The PDK used here is ASAP7 with modified .lib files: the timing, capacitance and power values were changed, while the .lef, .gds and wire RC files are unchanged. All results below are for the modified .lib, and differ from what the original PDK gives.

===== src/rtl/wren_sweep_decoder_pkg.sv =====
// Shared definitions for the register-file write-enable decoder with clear sweep.
package wren_sweep_decoder_pkg;

  typedef enum logic {
    ST_IDLE  = 1'b0,
    ST_SWEEP = 1'b1
  } state_t;

endpackage


===== src/rtl/wren_sweep_decoder_onehot_dec.sv =====
// Combinational SEL_W-to-2^SEL_W one-hot decoder with enable; all-zero when disabled.
module wren_sweep_decoder_onehot_dec #(
  parameter int unsigned SEL_W = 5
) (
  input  logic [SEL_W-1:0]      sel,
  input  logic                  en,
  output logic [(2**SEL_W)-1:0] dec
);

  localparam int unsigned NUM_OUT = 2**SEL_W;

  always_comb begin
    dec = '0;
    if (en) begin
      dec = NUM_OUT'(1) << sel;
    end
  end

endmodule


===== src/rtl/wren_sweep_decoder.sv =====
// Registered write-enable decoder for the register file, with a one-per-cycle clear sweep.
module wren_sweep_decoder
  import wren_sweep_decoder_pkg::*;
#(
  parameter int unsigned SEL_W        = 5,
  parameter bit          ZERO_PROTECT = 1'b1
) (
  input  logic                  clock,
  input  logic                  reset,
  input  logic [SEL_W-1:0]      sel,
  input  logic                  en,
  input  logic                  clear_req,
  output logic [(2**SEL_W)-1:0] out,
  output logic                  busy,
  output logic                  clear_done
);

  localparam int unsigned    NUM_OUT = 2**SEL_W;
  localparam logic [SEL_W-1:0] FIRST = ZERO_PROTECT ? SEL_W'(1) : SEL_W'(0);
  localparam logic [SEL_W-1:0] LAST  = SEL_W'(NUM_OUT - 1);

  state_t             state;
  logic [SEL_W-1:0]   idx;
  logic [SEL_W-1:0]   idx_nxt_c;
  logic [SEL_W-1:0]   dec_sel_c;
  logic               dec_en_c;
  logic [NUM_OUT-1:0] dec_c;

  assign idx_nxt_c = idx + SEL_W'(1);

  // Single decoder shared between normal writes and the sweep walk.
  always_comb begin
    dec_sel_c = sel;
    dec_en_c  = 1'b0;
    case (state)
      ST_IDLE: begin
        if (clear_req) begin
          dec_sel_c = FIRST;
          dec_en_c  = 1'b1;
        end else if (en) begin
          dec_sel_c = sel;
          dec_en_c  = !(ZERO_PROTECT && (sel == SEL_W'(0)));
        end
      end
      ST_SWEEP: begin
        if (idx != LAST) begin
          dec_sel_c = idx_nxt_c;
          dec_en_c  = 1'b1;
        end
      end
      default: begin
        dec_en_c = 1'b0;
      end
    endcase
  end

  wren_sweep_decoder_onehot_dec #(
    .SEL_W (SEL_W)
  ) u_dec (
    .sel (dec_sel_c),
    .en  (dec_en_c),
    .dec (dec_c)
  );

  // FSM, sweep counter and output registers; requests during a sweep are dropped.
  always_ff @(posedge clock) begin
    if (reset) begin
      state      <= ST_IDLE;
      idx        <= '0;
      out        <= '0;
      busy       <= 1'b0;
      clear_done <= 1'b0;
    end else begin
      out <= dec_c;
      case (state)
        ST_IDLE: begin
          clear_done <= 1'b0;
          if (clear_req) begin
            state      <= ST_SWEEP;
            idx        <= FIRST;
            busy       <= 1'b1;
            clear_done <= (FIRST == LAST);
          end
        end
        ST_SWEEP: begin
          if (idx != LAST) begin
            idx        <= idx_nxt_c;
            clear_done <= (idx_nxt_c == LAST);
          end else begin
            state      <= ST_IDLE;
            idx        <= '0;
            busy       <= 1'b0;
            clear_done <= 1'b0;
          end
        end
        default: begin
          state      <= ST_IDLE;
          idx        <= '0;
          busy       <= 1'b0;
          clear_done <= 1'b0;
        end
      endcase
    end
  end

endmodule


===== config.mk =====
export PLATFORM = asap7
export DESIGN_NAME = wren_sweep_decoder
export DESIGN_NICKNAME = d
export VERILOG_FILES = /design/src/rtl/wren_sweep_decoder_pkg.sv /design/src/rtl/wren_sweep_decoder_onehot_dec.sv /design/src/rtl/wren_sweep_decoder.sv
export SDC_FILE = /design/constraint.sdc
export NUM_CORES = 1
export LEC_CHECK = 0
export ABC_AREA = 1
export BUFFER_PORTS_ARGS = -buffer_cell BUFx2_ASAP7_75t_R
export CORE_UTILIZATION = 40
export CORNER = TC
export DETAILED_ROUTE_END_ITERATION = 10
export PLACE_DENSITY = 0.67
export SKIP_CTS_REPAIR_TIMING = 1
export SYNTH_ARGS = -nofsm -noshare
export SYNTH_HDL_FRONTEND = slang
export SYNTH_SLANG_ARGS = --single-unit
export TC_NLDM_LIB_FILES = /design/modified/asap7sc7p5t_AO_RVT_TT_nldm_211120.lib /design/modified/asap7sc7p5t_INVBUF_RVT_TT_nldm_220122.lib /design/modified/asap7sc7p5t_OA_RVT_TT_nldm_211120.lib /design/modified/asap7sc7p5t_SIMPLE_RVT_TT_nldm_211120.lib /design/modified/asap7sc7p5t_SEQ_RVT_TT_nldm_220123.lib
export TNS_END_PERCENT = 20

===== constraint.sdc =====
# times in ps, capacitances in fF
create_clock -name clock -period 270 [get_ports clock]
set_input_delay 27 -clock clock [delete_from_list [all_inputs] [get_ports clock]]
set_output_delay 27 -clock clock [all_outputs]
set_load 0.5 [all_outputs]

===== asap7_excerpts/config.mk =====
# From asap7/config.mk (excerpt)
# A value set with ?= is a default, which the design's own settings replace.
export DONT_USE_CELLS          = *x1p*_ASAP7* *xp*_ASAP7*
export DONT_USE_CELLS          += SDF* ICG*
export PLACE_DENSITY ?= 0.60
export MIN_ROUTING_LAYER       ?= M2
export MIN_CLK_ROUTING_LAYER   ?= M4
export MAX_ROUTING_LAYER       ?= M7

===== asap7_excerpts/tech.lef =====
# From asap7/lef/asap7_tech_1x_201209.lef (excerpt)
LAYER M2
  TYPE ROUTING ;
  DIRECTION HORIZONTAL ;
  WIDTH 0.018 ;
  PITCH 0.045 0.036 ;
END M2
LAYER M3
  TYPE ROUTING ;
  DIRECTION VERTICAL ;
  PITCH 0.036 ;
  WIDTH 0.018 ;
END M3
LAYER M4
  TYPE ROUTING ;
  DIRECTION HORIZONTAL ;
  PITCH 0.048 ;
  WIDTH 0.024 ;
END M4
LAYER M5
  TYPE ROUTING ;
  DIRECTION VERTICAL ;
  PITCH 0.048 ;
  WIDTH 0.024 ;
END M5
LAYER M6
  TYPE ROUTING ;
  DIRECTION HORIZONTAL ;
  PITCH 0.064 ;
  WIDTH 0.032 ;
END M6
LAYER M7
  TYPE ROUTING ;
  DIRECTION VERTICAL ;
  PITCH 0.064 ;
  WIDTH 0.032 ;
  TYPE ROUTING ;
  DIRECTION VERTICAL ;
END M7
# From asap7/lef/asap7sc7p5t_28_R_1x_220121a.lef (excerpt)
SITE asap7sc7p5t
  CLASS CORE ;
  SIZE 0.054 BY 0.270 ;
END asap7sc7p5t

===== asap7_excerpts/setRC.tcl =====
# From asap7/setRC.tcl (excerpt)
# Resistance in kohm and capacitance in fF, per um of wire. Final timing uses extracted values instead.
set_layer_rc -layer M2 -resistance 4.62311E-02 -capacitance 1.84542E-01
set_layer_rc -layer M3 -resistance 3.63251E-02 -capacitance 1.53955E-01
set_layer_rc -layer M4 -resistance 2.03083E-02 -capacitance 1.89434E-01
set_layer_rc -layer M5 -resistance 1.93005E-02 -capacitance 1.71593E-01
set_layer_rc -layer M6 -resistance 1.18619E-02 -capacitance 1.76146E-01
set_layer_rc -layer M7 -resistance 1.25311E-02 -capacitance 1.47030E-01
set_wire_rc -signal -resistance 3.23151E-02 -capacitance 1.73323E-01
set_wire_rc -clock -resistance 5.13971E-02 -capacitance 1.44549E-01

===== asap7_excerpts/modified/cells.lib =====
/* modified .lib: these are not the original PDK's values */
/* Excerpt of the modified library that the flow read. Cells: for some kinds of gate, the type with
   the most instances after synthesis of the first run. It also covers part of the worst setup path
   after layout of the first run. Delay tables are given for some arcs of that path, cut to the rows
   and columns near its slews and loads. The other tables are samples, cut to their first index
   points. All files have the units and conditions of the first. Everything else is left out. */
/* /design/modified/asap7sc7p5t_AO_RVT_TT_nldm_211120.lib (modified) */
library (asap7sc7p5t_AO_RVT_TT_nldm_211120) {
  delay_model : table_lookup;
  capacitive_load_unit (1,ff);
  leakage_power_unit : "1pW";
  time_unit : "1ps";
  voltage_unit : "1V";
  nom_voltage : 0.7;
  lu_table_template (delay_template_7x7_x1) {
    variable_1 : input_net_transition;
    variable_2 : total_output_net_capacitance;
  }
  cell (AO21x1_ASAP7_75t_R) {
    area : 0.08748;
    leakage_power () {
      value : 120.12;
    }
    pin (Y) {
      direction : output;
      function : "(A1 * A2) + (B)";
      timing () {
        related_pin : "A1";
        timing_sense : positive_unate;
        timing_type : combinational;
        cell_rise (delay_template_7x7_x1) {
          index_1 ("5, 10, 20");
          index_2 ("0.72, 1.44");
          values ( \
            "13.4628, 16.1052", \
            "14.3574, 16.9985", \
            "16.0006, 18.6445" \
          );
        }
      }
    }
    pin (A1) {
      direction : input;
      capacitance : 0.650549;
    }
    pin (A2) {
      direction : input;
      capacitance : 0.666923;
    }
    pin (B) {
      direction : input;
      capacitance : 0.667762;
    }
  }
}
/* /design/modified/asap7sc7p5t_INVBUF_RVT_TT_nldm_220122.lib (modified) */
library (asap7sc7p5t_INVBUF_RVT_TT_nldm_211120) {
  lu_table_template (delay_template_7x7_x1) {
    variable_1 : input_net_transition;
    variable_2 : total_output_net_capacitance;
  }
  power_lut_template (power_template_7x7_x1) {
    variable_1 : input_transition_time;
    variable_2 : total_output_net_capacitance;
  }
  cell (BUFx12f_ASAP7_75t_R) {
    area : 0.26244;
    leakage_power () {
      value : 1023.18;
    }
    pin (Y) {
      direction : output;
      function : "A";
      timing () {
        related_pin : "A";
        timing_sense : positive_unate;
        timing_type : combinational;
        cell_rise (delay_template_7x7_x1) {
          index_1 ("5, 10");
          index_2 ("5.76, 11.52, 23.04");
          values ( \
            "13.0601, 15.2867, 19.1538", \
            "14.5865, 16.8104, 20.6817" \
          );
        }
      }
    }
    pin (A) {
      direction : input;
      capacitance : 2.83488;
    }
  }
  cell (INVx1_ASAP7_75t_R) {
    area : 0.04374;
    leakage_power () {
      value : 84.9236;
    }
    pin (Y) {
      direction : output;
      function : "!A";
      timing () {
        related_pin : "A";
        timing_sense : negative_unate;
        timing_type : combinational;
        cell_fall (delay_template_7x7_x1) {
          index_1 ("80, 160, 320");
          index_2 ("2.88, 5.76");
          values ( \
            "25.2294, 35.8283", \
            "33.7178, 48.4335", \
            "44.5247, 64.8495" \
          );
        }
      }
      internal_power () {
        related_pin : "A";
        rise_power (power_template_7x7_x1) {
          index_1 ("5, 10");
          index_2 ("0.72, 1.44");
          values ( \
            "0.159265, 0.163432", \
            "0.15227, 0.156202" \
          );
        }
      }
    }
    pin (A) {
      direction : input;
      capacitance : 0.626127;
    }
  }
}
/* /design/modified/asap7sc7p5t_OA_RVT_TT_nldm_211120.lib (modified) */
library (asap7sc7p5t_OA_RVT_TT_nldm_211120) {
  lu_table_template (delay_template_7x7_x1) {
    variable_1 : input_net_transition;
    variable_2 : total_output_net_capacitance;
  }
  cell (OAI21x1_ASAP7_75t_R) {
    area : 0.11664;
    leakage_power () {
      value : 253.554;
    }
    pin (Y) {
      direction : output;
      function : "(!A1 * !A2) + (!B)";
      timing () {
        related_pin : "A1";
        timing_sense : negative_unate;
        timing_type : combinational;
        cell_rise (delay_template_7x7_x1) {
          index_1 ("5, 10");
          index_2 ("0.72, 1.44, 2.88");
          values ( \
            "7.43875, 9.49061, 13.5628", \
            "8.53099, 10.6034, 14.7013" \
          );
        }
      }
    }
    pin (A1) {
      direction : input;
      capacitance : 1.40162;
    }
    pin (A2) {
      direction : input;
      capacitance : 1.20015;
    }
    pin (B) {
      direction : input;
      capacitance : 1.57587;
    }
  }
}
/* /design/modified/asap7sc7p5t_SIMPLE_RVT_TT_nldm_211120.lib (modified) */
library (asap7sc7p5t_SIMPLE_RVT_TT_nldm_211120) {
  lu_table_template (delay_template_7x7_x1) {
    variable_1 : input_net_transition;
    variable_2 : total_output_net_capacitance;
  }
  power_lut_template (power_template_7x7_x1) {
    variable_1 : input_transition_time;
    variable_2 : total_output_net_capacitance;
  }
  cell (AND2x2_ASAP7_75t_R) {
    area : 0.08748;
    leakage_power () {
      value : 146.79;
    }
    pin (Y) {
      direction : output;
      function : "(A * B)";
      timing () {
        related_pin : "A";
        timing_sense : positive_unate;
        timing_type : combinational;
        cell_fall (delay_template_7x7_x1) {
          index_1 ("20, 40");
          index_2 ("1.44, 2.88, 5.76");
          values ( \
            "27.4532, 30.814, 36.5132", \
            "34.625, 38.0826, 43.8378" \
          );
        }
      }
    }
    pin (A) {
      direction : input;
      capacitance : 0.623491;
    }
    pin (B) {
      direction : input;
      capacitance : 0.678955;
    }
  }
  cell (NAND2x2_ASAP7_75t_R) {
    area : 0.1458;
    leakage_power () {
      value : 343.045;
    }
    pin (Y) {
      direction : output;
      function : "(!A) + (!B)";
      timing () {
        related_pin : "A";
        timing_sense : negative_unate;
        timing_type : combinational;
        cell_rise (delay_template_7x7_x1) {
          index_1 ("5, 10, 20");
          index_2 ("1.44, 2.88, 5.76");
          values ( \
            "8.7618, 11.3425, 16.2006", \
            "10.2013, 12.7468, 17.7565", \
            "13.2992, 15.8865, 20.8555" \
          );
        }
      }
    }
    pin (A) {
      direction : input;
      capacitance : 1.65296;
    }
    pin (B) {
      direction : input;
      capacitance : 1.75399;
    }
  }
  cell (NOR2x2_ASAP7_75t_R) {
    area : 0.1458;
    pin (Y) {
      direction : output;
      function : "(!A * !B)";
      timing () {
        related_pin : "B";
        timing_sense : negative_unate;
        timing_type : combinational;
        cell_rise (delay_template_7x7_x1) {
          index_1 ("10, 20, 40");
          index_2 ("23.04, 46.08");
          values ( \
            "35.7296, 66.267", \
            "37.826, 68.3332", \
            "42.2829, 72.9341" \
          );
        }
      }
    }
    pin (A) {
      direction : input;
      capacitance : 2.04664;
    }
    pin (B) {
      direction : input;
      capacitance : 2.17388;
    }
  }
  cell (NOR3x1_ASAP7_75t_R) {
    area : 0.16038;
    leakage_power () {
      value : 110.549;
    }
    pin (Y) {
      direction : output;
      function : "(!A * !B * !C)";
      timing () {
        related_pin : "B";
        timing_sense : negative_unate;
        timing_type : combinational;
        cell_fall (delay_template_7x7_x1) {
          index_1 ("40, 80, 160, 320");
          index_2 ("0.72, 1.44, 2.88");
          values ( \
            "13.9489, 16.2387, 20.3289", \
            "18.6574, 21.9216, 27.1546", \
            "25.5149, 29.7763, 36.8088", \
            "35.4425, 41.0946, 50.7274" \
          );
        }
      }
      internal_power () {
        related_pin : "C";
        rise_power (power_template_7x7_x1) {
          index_1 ("5, 10");
          index_2 ("0.72, 1.44");
          values ( \
            "0.798671, 0.799815", \
            "0.794633, 0.797405" \
          );
        }
      }
    }
    pin (A) {
      direction : input;
      capacitance : 1.39479;
    }
    pin (B) {
      direction : input;
      capacitance : 1.3549;
    }
    pin (C) {
      direction : input;
      capacitance : 1.30931;
    }
  }
  cell (TIELOx1_ASAP7_75t_R) {
    area : 0.04374;
    leakage_power () {
      value : 1.60592;
    }
    pin (L) {
      direction : output;
      function : "0";
    }
  }
}
/* /design/modified/asap7sc7p5t_SEQ_RVT_TT_nldm_220123.lib (modified) */
library (asap7sc7p5t_SEQ_RVT_TT_nldm_220123) {
  lu_table_template (delay_template_7x7) {
    variable_1 : input_net_transition;
    variable_2 : total_output_net_capacitance;
  }
  power_lut_template (passive_power_template_7x1) {
    variable_1 : input_transition_time;
  }
  cell (DFFHQNx1_ASAP7_75t_R) {
    area : 0.2916;
    leakage_power () {
      value : 298.658;
    }
    pin (QN) {
      direction : output;
      function : "IQN";
      timing () {
        related_pin : "CLK";
        timing_sense : non_unate;
        timing_type : rising_edge;
        cell_rise (delay_template_7x7) {
          index_1 ("10, 20, 40, 80");
          index_2 ("5.76, 11.52");
          values ( \
            "80.7123, 106.238", \
            "84.233, 109.758", \
            "90.0697, 115.61", \
            "98.102, 123.636" \
          );
        }
      }
    }
    pin (CLK) {
      direction : input;
      capacitance : 0.531704;
      internal_power () {
        when : "(!D * !QN)";
        fall_power (passive_power_template_7x1) {
          index_1 ("5, 10");
          values ( \
            "0.906662, 0.90124" \
          );
        }
      }
    }
    pin (D) {
      direction : input;
      capacitance : 0.625881;
    }
    ff (IQN,IQNN) {
      clocked_on : "CLK";
      next_state : "!D";
    }
  }
}

# results with the modified .lib
# Word-level counts from Yosys, hierarchy flattened

Index checks and enable logic that the tools add are counted.

Bits in registers: 40
Output and inout port bits: 34
Word-level logic and storage cells: 34
Bits of input ports: 9

Multiplexer cells: 17
Shift-type cells: 1
Eq/ne operators: 4
Reductions and logical operators: 4
Add/sub/neg operators: 1
Bitwise gates (word level): 2

Operators by type and width:

| cell                 | count |
|---|---|
| $shl 1x5->32 const A | 1 |
| $mux 5               | 4 |
| $pmux 5 s2           | 2 |
| $pmux 1 s2           | 4 |
| $mux 1               | 7 |
| $add 5x1->5 const B  | 1 |
| $eq 5x5->1 const B   | 1 |
| $logic_not 5->1      | 1 |
| $ne 5x5->1 const B   | 1 |
| $ne 2x2->1 const B   | 2 |
| $not 1->1            | 2 |
| $reduce_and 2->1     | 1 |
| $reduce_or 2->1      | 1 |
| $logic_not 1->1      | 1 |

# Depth between registers and ports, before layout

Gate-level depths: netlist of the first run.

Depth in word-level cells: 7
Depth in mapped cells: 9
Gate-level depth less buffers: 8

# Hierarchy

A second synthesis of the first run with hierarchy kept.

Cells, all modules: 225
Area, all modules: 30.822 um^2

Modules (own cells, without submodules):

| module                        | cells each | area an instance (um^2) | times used |
|---|---|---|---|
| wren_sweep_decoder            | 170        | 22.293                  | 1 |
| wren_sweep_decoder_onehot_dec | 55         | 8.529                   | 1 |

# Least setup slack after synthesis of the first run

OpenSTA, ideal clock, no wires.

Kind: register -> register
Start: register state
End: register out[17]
Buffers on the path: 2
Slack: 20.6 ps
Setup time: 22.5 ps
Arrival time: 226.9 ps
Period minus slack after synthesis: 249.4 ps
Cell stages (with the launch flop): 9
Data required time: 247.5 ps
Path through: DFFHQNx1 NAND2x2 INVx1 NOR2x2 NOR2x1 AO21x1 BUFx6f BUFx12f NOR3x1

Longest elaborated chain between the ends: 4

Ends and longest elaborated chain:

| element                   | line                     | text |
|---|---|---|
| from (decl)               | wren_sweep_decoder.sv:22 | `state_t state;` |
| from (signal assigned)    | wren_sweep_decoder.sv:68 | `state <= ST_IDLE;` |
| from (signal assigned)    | wren_sweep_decoder.sv:79 | `state <= ST_SWEEP;` |
| from (signal assigned)    | wren_sweep_decoder.sv:90 | `state <= ST_IDLE;` |
| $not 1->1                 | -                        |  |
| $pmux 1 s2                | wren_sweep_decoder.sv:35 | `case (state)` |
| $not 1->1 (no line)       | -                        |  |
| $reduce_or 2->1 (no line) | -                        |  |
| to (signal assigned)      | wren_sweep_decoder.sv:70 | `out <= '0;` |
| to (signal assigned)      | wren_sweep_decoder.sv:74 | `out <= dec_c;` |
| to (decl)                 | wren_sweep_decoder.sv:13 | `output logic [(2**SEL_W)-1:0] out,` |

Several ways; a longest one is shown, not always the timed one.
A chain may end at the register's enable or synchronous reset.

# Worst setup path after layout of the first run

Start: register state
End: register out[13]

The elaborated chain is that of the path after synthesis.

# Use of the excerpt's cells after synthesis of the first run

Instances and area:

| cell type        | count | area (um^2) |
|---|---|---|
| INVx1            | 50    | 2.187 |
| DFFHQNx1         | 40    | 11.664 |
| NOR3x1           | 25    | 4.010 |
| OAI21x1          | 8     | 0.933 |
| NAND2x2          | 6     | 0.875 |
| AO21x1           | 6     | 0.525 |
| NOR2x2           | 5     | 0.729 |
| BUFx12f          | 3     | 0.787 |
| AND2x2           | 3     | 0.262 |
| TIELOx1          | 1     | 0.044 |
| other types (11) | 44    | 5.788 |
| all cells        | 191   | 27.804 |

# Worst setup path after layout of the first run, arc by arc

Loads are pin plus wire capacitance. Wire resistance can move a delay away from a plain table lookup.

Kind: register -> register
Launch clock arrival: 48.5 ps

Arc by arc:

| cell type | arc       | edge in and out | wire delay to the input (ps) | slew at the input (ps) | fanout | load capacitance (fF) | arc delay (ps) |
|---|---|---|---|---|---|---|---|
| DFFHQNx1  | CLK to QN | rise to rise    | 0.0                          | 35.9                   | 7      | 7.25                  | 95.3 |
| INVx1     | A to Y    | rise to fall    | 0.2                          | 81.5                   | 3      | 4.38                  | 30.7 |
| AND2x2    | A to Y    | fall to fall    | 0.4                          | 38.2                   | 2      | 2.05                  | 35.4 |
| AND2x4    | B to Y    | fall to fall    | 0.1                          | 13.8                   | 2      | 3.09                  | 23.2 |
| NOR2x2    | B to Y    | fall to rise    | 0.1                          | 11.0                   | 16     | 26.97                 | 36.7 |
| NOR3x1    | B to Y    | rise to fall    | 8.9                          | 93.2                   | 1      | 0.69                  | 19.7 |

Arrival time: 299.2 ps
Data required time: 313.3 ps
Slack: 14.0 ps

# results with the modified .lib
==> impl_results.md, run 1 <==
* Cts bufs inserted at 5
* Initial Util at 41.55%
* RSZ-0062 raised after global routing: no
* Fin. Hold Viols at 0
* Crit start category: flop
* Placed cells at ~290
* CTS H-tree depth at 2
* Critical Path Sink: out[13]
* Syn_nets at 200
* Layout area overhead at 17.78%
* WS Path Type: flop to flop
* Clk_skew at roughly 5.5 ps
* Synth top cells by count: INVx1, DFFHQNx1, NOR3x1, NOR2x1, OAI21x1
* Nets at 250
* Port bufs at 42
* Final slew viol count at 0
* CTS tree: done
* Min-delay worst type: primary input to flop
* Gpl congestion at 0.5206
* Hold path cells at 5
* Final setup fails at 0
* Slew headroom at 70.74%
* DRC viols at 0
* Clk sink count at 40
* Async S/R FF share, synth at 0%
* Worst-skew pair later-pin latency at 49 ps
* Die footprint at 106.9 µm²
* Critical path data required time at 313 ps
* Crit path max fanout at 16
* WP data arrival at 299 ps
* CORE AREA at ~67 µm²
* Total GRT Usage at 5.024%
* Post-synthesis sequential area ratio at between 40% and 50%
* Synth area leaders: DFFHQNx1, NOR3x1, INVx1
* Root Buffer: BUFx2
* Hold_sp: clear_req
* Ratio of cells with drive above 1 in the final layout at 33.61%
* ANT cells at 0
* TNS Setup at 0 ps
* Pleak at 0.03427 µW
* CTS max path bufs at 2
* Period utilisation layout at 94.80%
* Synth Warn # at 1
* Synth Register Bits at 40
* VDD IR max at roughly 2.8 mV
* Drt wl/cell at 1.329 µm
* Power, Total at approximately 420 µW
* Max-cap violations at 0
* Initial DRC Count at 19
* Netlist cell types at 21
* Setup ws final at 14.03 ps
* Clock-pin slew on the worst setup and hold paths at 36 ps
* Largest net degree at the start of global routing at 17
* Finished Layout Cells at 301
* M2 WL at 167 µm
* M3 wire length at 186 µm
* Actual slew at the worst max-slew pin at around 94 ps
* Cell Pwr Density at 12950 nW/µm²
* Cell count after synthesis at 191
* Area leader, netlist: DFFHQNx1
* Synth Flop Type: DFFHQNx1
* Post-Route WL at 400 µm
* Final min period at 256.0 ps
* Final ANT Viol Nets at 0
* Most common cell in the netlist: INVx1
* IO Pins at 43
* Outcome: complete, no violations
* FP Rows at 30
* Pre-CTS setup slack at 19.42 ps
* R2r startpoint: state
* DIE WIDTH at 10.34 µm
* Origin of the worst setup path: state
* DR vias/cell at 5.076
* Worst reg-to-reg setup slack at about 14 ps
* Highest clock rate at 3907 MHz
* M4 routed wirelength at 32 µm
* HPWL after DPL at 327 µm
* Gr ovfl total at 0
* Drt first pass iters at 2
* Syn Area/Cell at approximately 0.15 µm²
* First-pass GRT wire length at 691 µm
* Vias in the first global route at 1446
* Share of the synthesized area in the top cell type at 41.95%
* Worst r2r dst: out[13]
* Die Ht at approximately 10 µm
* R2r worst-path depth at 5
* CP Capture Type: flop
* Vias at around 1500
* Syn Std Cell Area at ~28 µm²
-- layout by cell type (no fill, tap or decap) --
master    count
OA211x2       2
NAND2x1       4
AO21x1        6
INVx4         2
DFFHQNx1     40
AND5x1        1
OA21x2        2
NOR2x2        5
AND2x4        2
OAI21x1       8
NAND3x1       5
BUFx3         2
TIELOx1       1
NAND2x2       6
AOI21x1       2
INVx1        50
BUFx2        49
AND2x2        3
NOR3x1       25
NOR2x1       18
NOR3x2        6
BUFx6f        2
-- how the worst min path moves through the flow --
stage	end	slack [ps]
after detailed placement	state	42
final	state	7
after floorplan	state	21
after global routing	state	5
after global placement	state	43
after CTS	state	-18
-- cell type report --
cell class              instances  area, µm²
fillers                       365      34.18
multi-input cells              95      12.89
flip-flops and latches         40      11.66
repair buffers                 48      3.674
inverters                      50      2.187
well taps                      60      1.750
clock buffers                   5     0.3645
clock inverters                 2     0.1750
tie cells                       1    0.04374
-- routing by layer --
layer | vias to the layer above | GRT usage [%] | part of all wire [%]
M1 | 669 | - | -
M2 | 760 | 11.64 | 42
M3 | 79 | 9.065 | 47
M4 | 20 | 2.171 | 8.0
M5 | 0 | 1.791 | 3.5
M6 | 0 | 0 | 0
M7 | - | 0 | 0
-- stage by stage --
stage,util (%),hold WS (ps),cell area (µm²)
3_3_place_gp,47.91,42.90,32.06
6_report,48.93,6.883,32.75
2_1_floorplan,-,21.28,27.80
3_5_place_dp,47.91,42.30,32.06
5_1_grt,48.93,4.637,32.75
4_1_cts,48.71,-18.47,32.60
-- state kept, by name, indices dropped and copies added, names as in the netlist --
name,count
busy,1
idx,5
state,1
out,32
clear_done,1
-- critical path, stage by stage, from the launching register on --
cell,delay (ps)
DFFHQNx1,95
INVx1,31
AND2x2,35
AND2x4,23
NOR2x2,37
NOR3x1,20
-- kinds of logic (layout without fill, tap and decap cells) --
logic type | after synthesis | count (layout) | synth area share, %
AOI/OAI and AO/OA | 20 | 20 | 7.656
DFF | 40 | 40 | 41.95
and+or+nand+nor | 75 | 75 | 38.70
buffers and inverters | 55 | 105 | 11.54
other | 1 | 1 | 0.1573
-- where the power goes --
group          total [µW]  switching, µW  leakage (µW)  internal (µW)
Clock                86.6           62.7      0.000766           24.0
Combinational        53.8           35.6        0.0221           18.2
Sequential            283           2.36        0.0114            281
Total                 424            101        0.0343            323
Power figures use the tool's default switching activity.
==> run 2, diff against run 1 <==
--- a/config.mk
+++ b/config.mk
@@ -7,10 +7,12 @@
 export LEC_CHECK = 0
 export ABC_AREA = 1
 export BUFFER_PORTS_ARGS = -buffer_cell BUFx2_ASAP7_75t_R
+export CORE_ASPECT_RATIO = 2
 export CORE_UTILIZATION = 40
 export CORNER = TC
 export DETAILED_ROUTE_END_ITERATION = 10
 export PLACE_DENSITY = 0.67
+export RECOVER_POWER = 25
 export SKIP_CTS_REPAIR_TIMING = 1
 export SYNTH_ARGS = -nofsm -noshare
 export SYNTH_HDL_FRONTEND = slang
# results with the modified .lib
==> impl_results.md, run 2 (synthesized netlist as in run 1, its figures left out) <==
* Outcome: complete, no violations
* WP data arrival at 295 ps
* ANT cells at 0
* Cts bufs inserted at 5
* Clock-pin slew on the worst setup and hold paths at around 21 ps
* TNS Setup at 0 ps
* Crit start category: flop
* Largest net degree at the start of global routing at 17
* VDD IR max at 7.539 mV
* Hold path cells at 5
* R2r worst-path depth at 5
* Max FFs per register at 32
* Slew headroom at 71.90%
* CTS max path bufs at 2
* Setup ws final at about 17 ps
* Post-Route WL at 407 µm
* R2r startpoint: state
* Actual slew at the worst max-slew pin at around 90 ps
* Cell Pwr Density at 13590 nW/µm²
* Drt first pass iters at 2
* Total GRT Usage at 5.350%
* Most frequent cells in the layout: INVx1, BUFx2, DFFHQNx1
* Clk sink count at 40
* DRC viols at 0
* Layout area overhead at 21.97%
* Pleak at 0.03502 µW
* Registers with the most flip-flops: out x32, idx x5
* DR vias/cell at approximately 4.6
* Gr ovfl total at 0
* First-pass GRT wire length at 698 µm
* Ratio of cells with drive above 1 in the final layout at 33.88%
* Period utilisation layout at 93.83%
* Vias in the first global route at 1575
* FP Rows at 43
* CTS tree: done
* Pre-CTS setup slack at 19.16 ps
* Final core occ at 50.09%
* Die footprint at 108.9 µm²
* Min-delay worst type: primary input to flop
* Gpl congestion at ~0.54
* Final min period at approximately 250 ps
* Nets at 250
* Slowest-stage cell, CP: DFFHQNx1
* CTS H-tree depth at 2
* Vias at approximately 1500
* Clk_skew at around 3.2 ps
* Max-cap violations at 0
* Initial DRC Count at 32
* Max stage delay on crit path at 90 ps
* Root Buffer: BUFx4
* Commonest non-fill, non-tap cell in the layout: INVx1
* CP top delay family: simple AND/OR/NAND/NOR gates
* Critical path data required time at 312 ps
* Worst r2r dst: out[9]
* Largest Register: out
* Final setup fails at 0
* DIE WIDTH at about 7.9 µm
* Worst reg-to-reg setup slack at 17 ps
* Initial Util at 41.06%
* Port bufs at 42
* Fin. Hold Viols at 0
* Critical-path cell list: INVx1 > AND2x2 > AND2x4 > NOR2x2 > NOR3x1
* IO Pins at 43
* Hold_sp: clear_req
* Crit path max fanout at 16
* Hold path endpoint: state
* Highest clock rate at 3947 MHz
* WS Path Type: flop to flop
* Drt wl/cell at 1.241 µm
* Worst-skew pair later-pin latency at 49 ps
* HPWL after DPL at 358.9 µm
* CORE AREA at just under 70 µm²
* Final ANT Viol Nets at 0
* RSZ-0062 raised after global routing: no
* CP Capture Type: flop
* Power, Total at 460.7 µW
* Die Ht at 13.79 µm
* Final slew viol count at 0
* Critical path buffers and inverters at 1
-- run 2: metrics by stage --
step	std cells	hold WS [ps]	instance area, µm²
finish	328	13.31	33.91
global placement	318	42.54	32.82
global route	328	13.68	33.91
detailed placement	318	42.84	32.82
CTS	326	-13.70	33.77
floorplan	191	21.28	27.80
-- run 2: worst max-delay path by stage --
stage	from	end	slack [ps]	cells after the start
floorplan	state	out[17]	21	8
global placement	state	out[1]	23	7
detailed placement	state	out[4]	19	7
CTS	state	out[9]	18	5
global route	state	out[27]	6	7
finish	state	out[9]	17	5
-- run 2: worst reg2reg max path, stage by stage (launching register included) --
cell	delay (ps)
DFFHQNx1	90
INVx1	32
AND2x2	37
AND2x4	23
NOR2x2	38
NOR3x1	26
-- run 2: layer usage --
| metal | track usage (%) | up-vias | wire (µm) |
|---|---|---|---|
| M7 | 0 | - | 0 |
| M6 | 0 | 0 | 0 |
| M5 | 3.500 | 2 | 29 |
| M4 | 2.539 | 28 | 33 |
| M3 | 12.14 | 68 | 238 |
| M2 | 7.642 | 734 | 106 |
| M1 | - | 670 | - |
-- run 2: power by group --
part | internal (µW) | switching (µW)
Sequential | 282 | 2.34
Clock | 61.1 | 61.1
Combinational | 18.2 | 35.8
-- run 2: cell type report --
type                       count  area, µm²
fill                         360      33.80
multi-input combinational     95      12.89
sequential                    40      11.66
timing repair buffer          48      3.674
tap                           86      2.508
inverter                      50      2.187
clock buffer                   7     0.8602
clock inverter                 1    0.08748
tie                            1    0.04374
==> run 3, diff against run 2 <==
--- a/config.mk
+++ b/config.mk
@@ -8,10 +8,10 @@
 export ABC_AREA = 1
 export BUFFER_PORTS_ARGS = -buffer_cell BUFx2_ASAP7_75t_R
 export CORE_ASPECT_RATIO = 2
-export CORE_UTILIZATION = 40
+export CORE_UTILIZATION = 50
 export CORNER = TC
 export DETAILED_ROUTE_END_ITERATION = 10
-export PLACE_DENSITY = 0.67
+export PLACE_DENSITY = 0.8
 export RECOVER_POWER = 25
 export SKIP_CTS_REPAIR_TIMING = 1
 export SYNTH_ARGS = -nofsm -noshare
# results with the modified .lib
==> impl_results.md, run 3 (synthesized netlist as in run 1, its figures left out) <==
* TNS Setup at 0 ps
* Final setup fails at 0
* Pleak at 0.03441 µW
* Crit start category: flop
* Final ANT Viol Nets at 0
* Initial DRC Count at 14
* Most frequent cells in the layout: INVx1, BUFx2, DFFHQNx1
* VDD IR max at 6.104 mV
* Root Buffer: BUFx2
* CTS max path bufs at 2
* Cts bufs inserted at 5
* Initial Util at 51.74%
* WS Path Type: flop to flop
* IO Pins at between 40 and 50
* CTS tree: done
* Registers with the most flip-flops: out x32, idx x5
* Max FFs per register at 32
* Final min period at 243.3 ps
* First-pass GRT wire length at 677 µm
* DRC viols at 0
* Worst-skew pair later-pin latency at 48 ps
* Die footprint at 91.22 µm²
* Crit path max fanout at 16
* Drt wl/cell at between 1 and 1.5 µm
* Cell Pwr Density at 12860 nW/µm²
* CORE AREA at 53.74 µm²
* Drt first pass iters at 2
* Vias at 1544
* Actual slew at the worst max-slew pin at 90.36 ps
* Final core occ at between 60% and 70%
* CTS H-tree depth at 2
* Clk sink count at 40
* Clk_skew at ~4.7 ps
* HPWL after DPL at between 300 and 400 µm
* Outcome: complete, no violations
* CP Capture Type: flop
* Largest net degree at the start of global routing at 17
* Ratio of cells with drive above 1 in the final layout at 33.33%
* Slew headroom at approximately 70%
* Layout area overhead at 20.03%
* Highest clock rate at 4110 MHz
* Fin. Hold Viols at 0
* Port bufs at 42
* Min-delay worst type: primary input to flop
* FP Rows at 38
* DR vias/cell at 4.840
* Clock-pin slew on the worst setup and hold paths at between 30 and 40 ps
* Total GRT Usage at 6.058%
* RSZ-0062 raised after global routing: no
* Max-cap violations at 0
* Largest Register: out
* Gr ovfl total at 0
* Gpl congestion at 0.5203
* Vias in the first global route at 1486
* ANT cells at 0
* Commonest non-fill, non-tap cell in the layout: INVx1
* Critical path data required time at 304 ps
* Period utilisation layout at 90.12%
* Die Ht at 12.54 µm
* DIE WIDTH at 7.272 µm
* Nets at 251
* Final slew viol count at 0
* WP data arrival at approximately 280 ps
* Worst reg-to-reg setup slack at approximately 27 ps
* Post-Route WL at 414 µm
[run 3: final timing paths]
kind / from / to / cells after the start
setup reg to reg: idx[1] / out[11] / 6
hold reg to reg: idx[3] / idx[3] / 2
hold / removal: clear_req / state / 5
setup / recovery: idx[1] / out[11] / 6
[run 3: worst max-delay path: stages (launching register included)]
cell	delay [ps]
DFFHQNx1	78
NOR2x2	18
NAND2x2	24
AND2x2	32
AND2x4	24
NOR2x2	34
NOR3x1	15
[run 3: power by group]
| part | total, µW | switching (µW) | internal [µW] | leakage, µW |
|---|---|---|---|---|
| combinational | 55.3 | 36.9 | 18.4 | 0.0222 |
| sequential | 283 | 1.59 | 281 | 0.0114 |
| clock | 91.0 | 57.7 | 33.3 | 0.000810 |
| total | 429 | 96.2 | 333 | 0.0344 |
[run 3: cell type report]
cell class / count / area, µm²
clock buffer: 6 / 0.5395
clock inverter: 2 / 0.08748
fill: 294 / 20.37
inverter: 50 / 2.187
multi-input combinational: 95 / 12.89
sequential: 40 / 11.66
tap: 76 / 2.216
tie: 1 / 0.04374
timing repair buffer: 49 / 3.747
[run 3: stage by stage]
stage	hold WS (ps)	instance area, µm²	power, µW	worst slack (ps)	instances
2_1_floorplan	21.28	27.80	343.5	20.56	191
5_1_grt	7.897	33.37	438.4	18.37	319
3_3_place_gp	45.08	32.62	349.9	31.27	309
6_report	11.52	33.37	429.2	26.67	319
3_5_place_dp	44.20	32.62	350.5	28.55	309
4_1_cts	-15.05	33.24	431.0	26.12	317
[run 3: per-layer routing]
layer,GRT usage (%),wire length (µm)
M7,0,0
M6,0,0
M5,3.351,23
M4,2.639,30
M3,14.34,253
M2,8.591,106
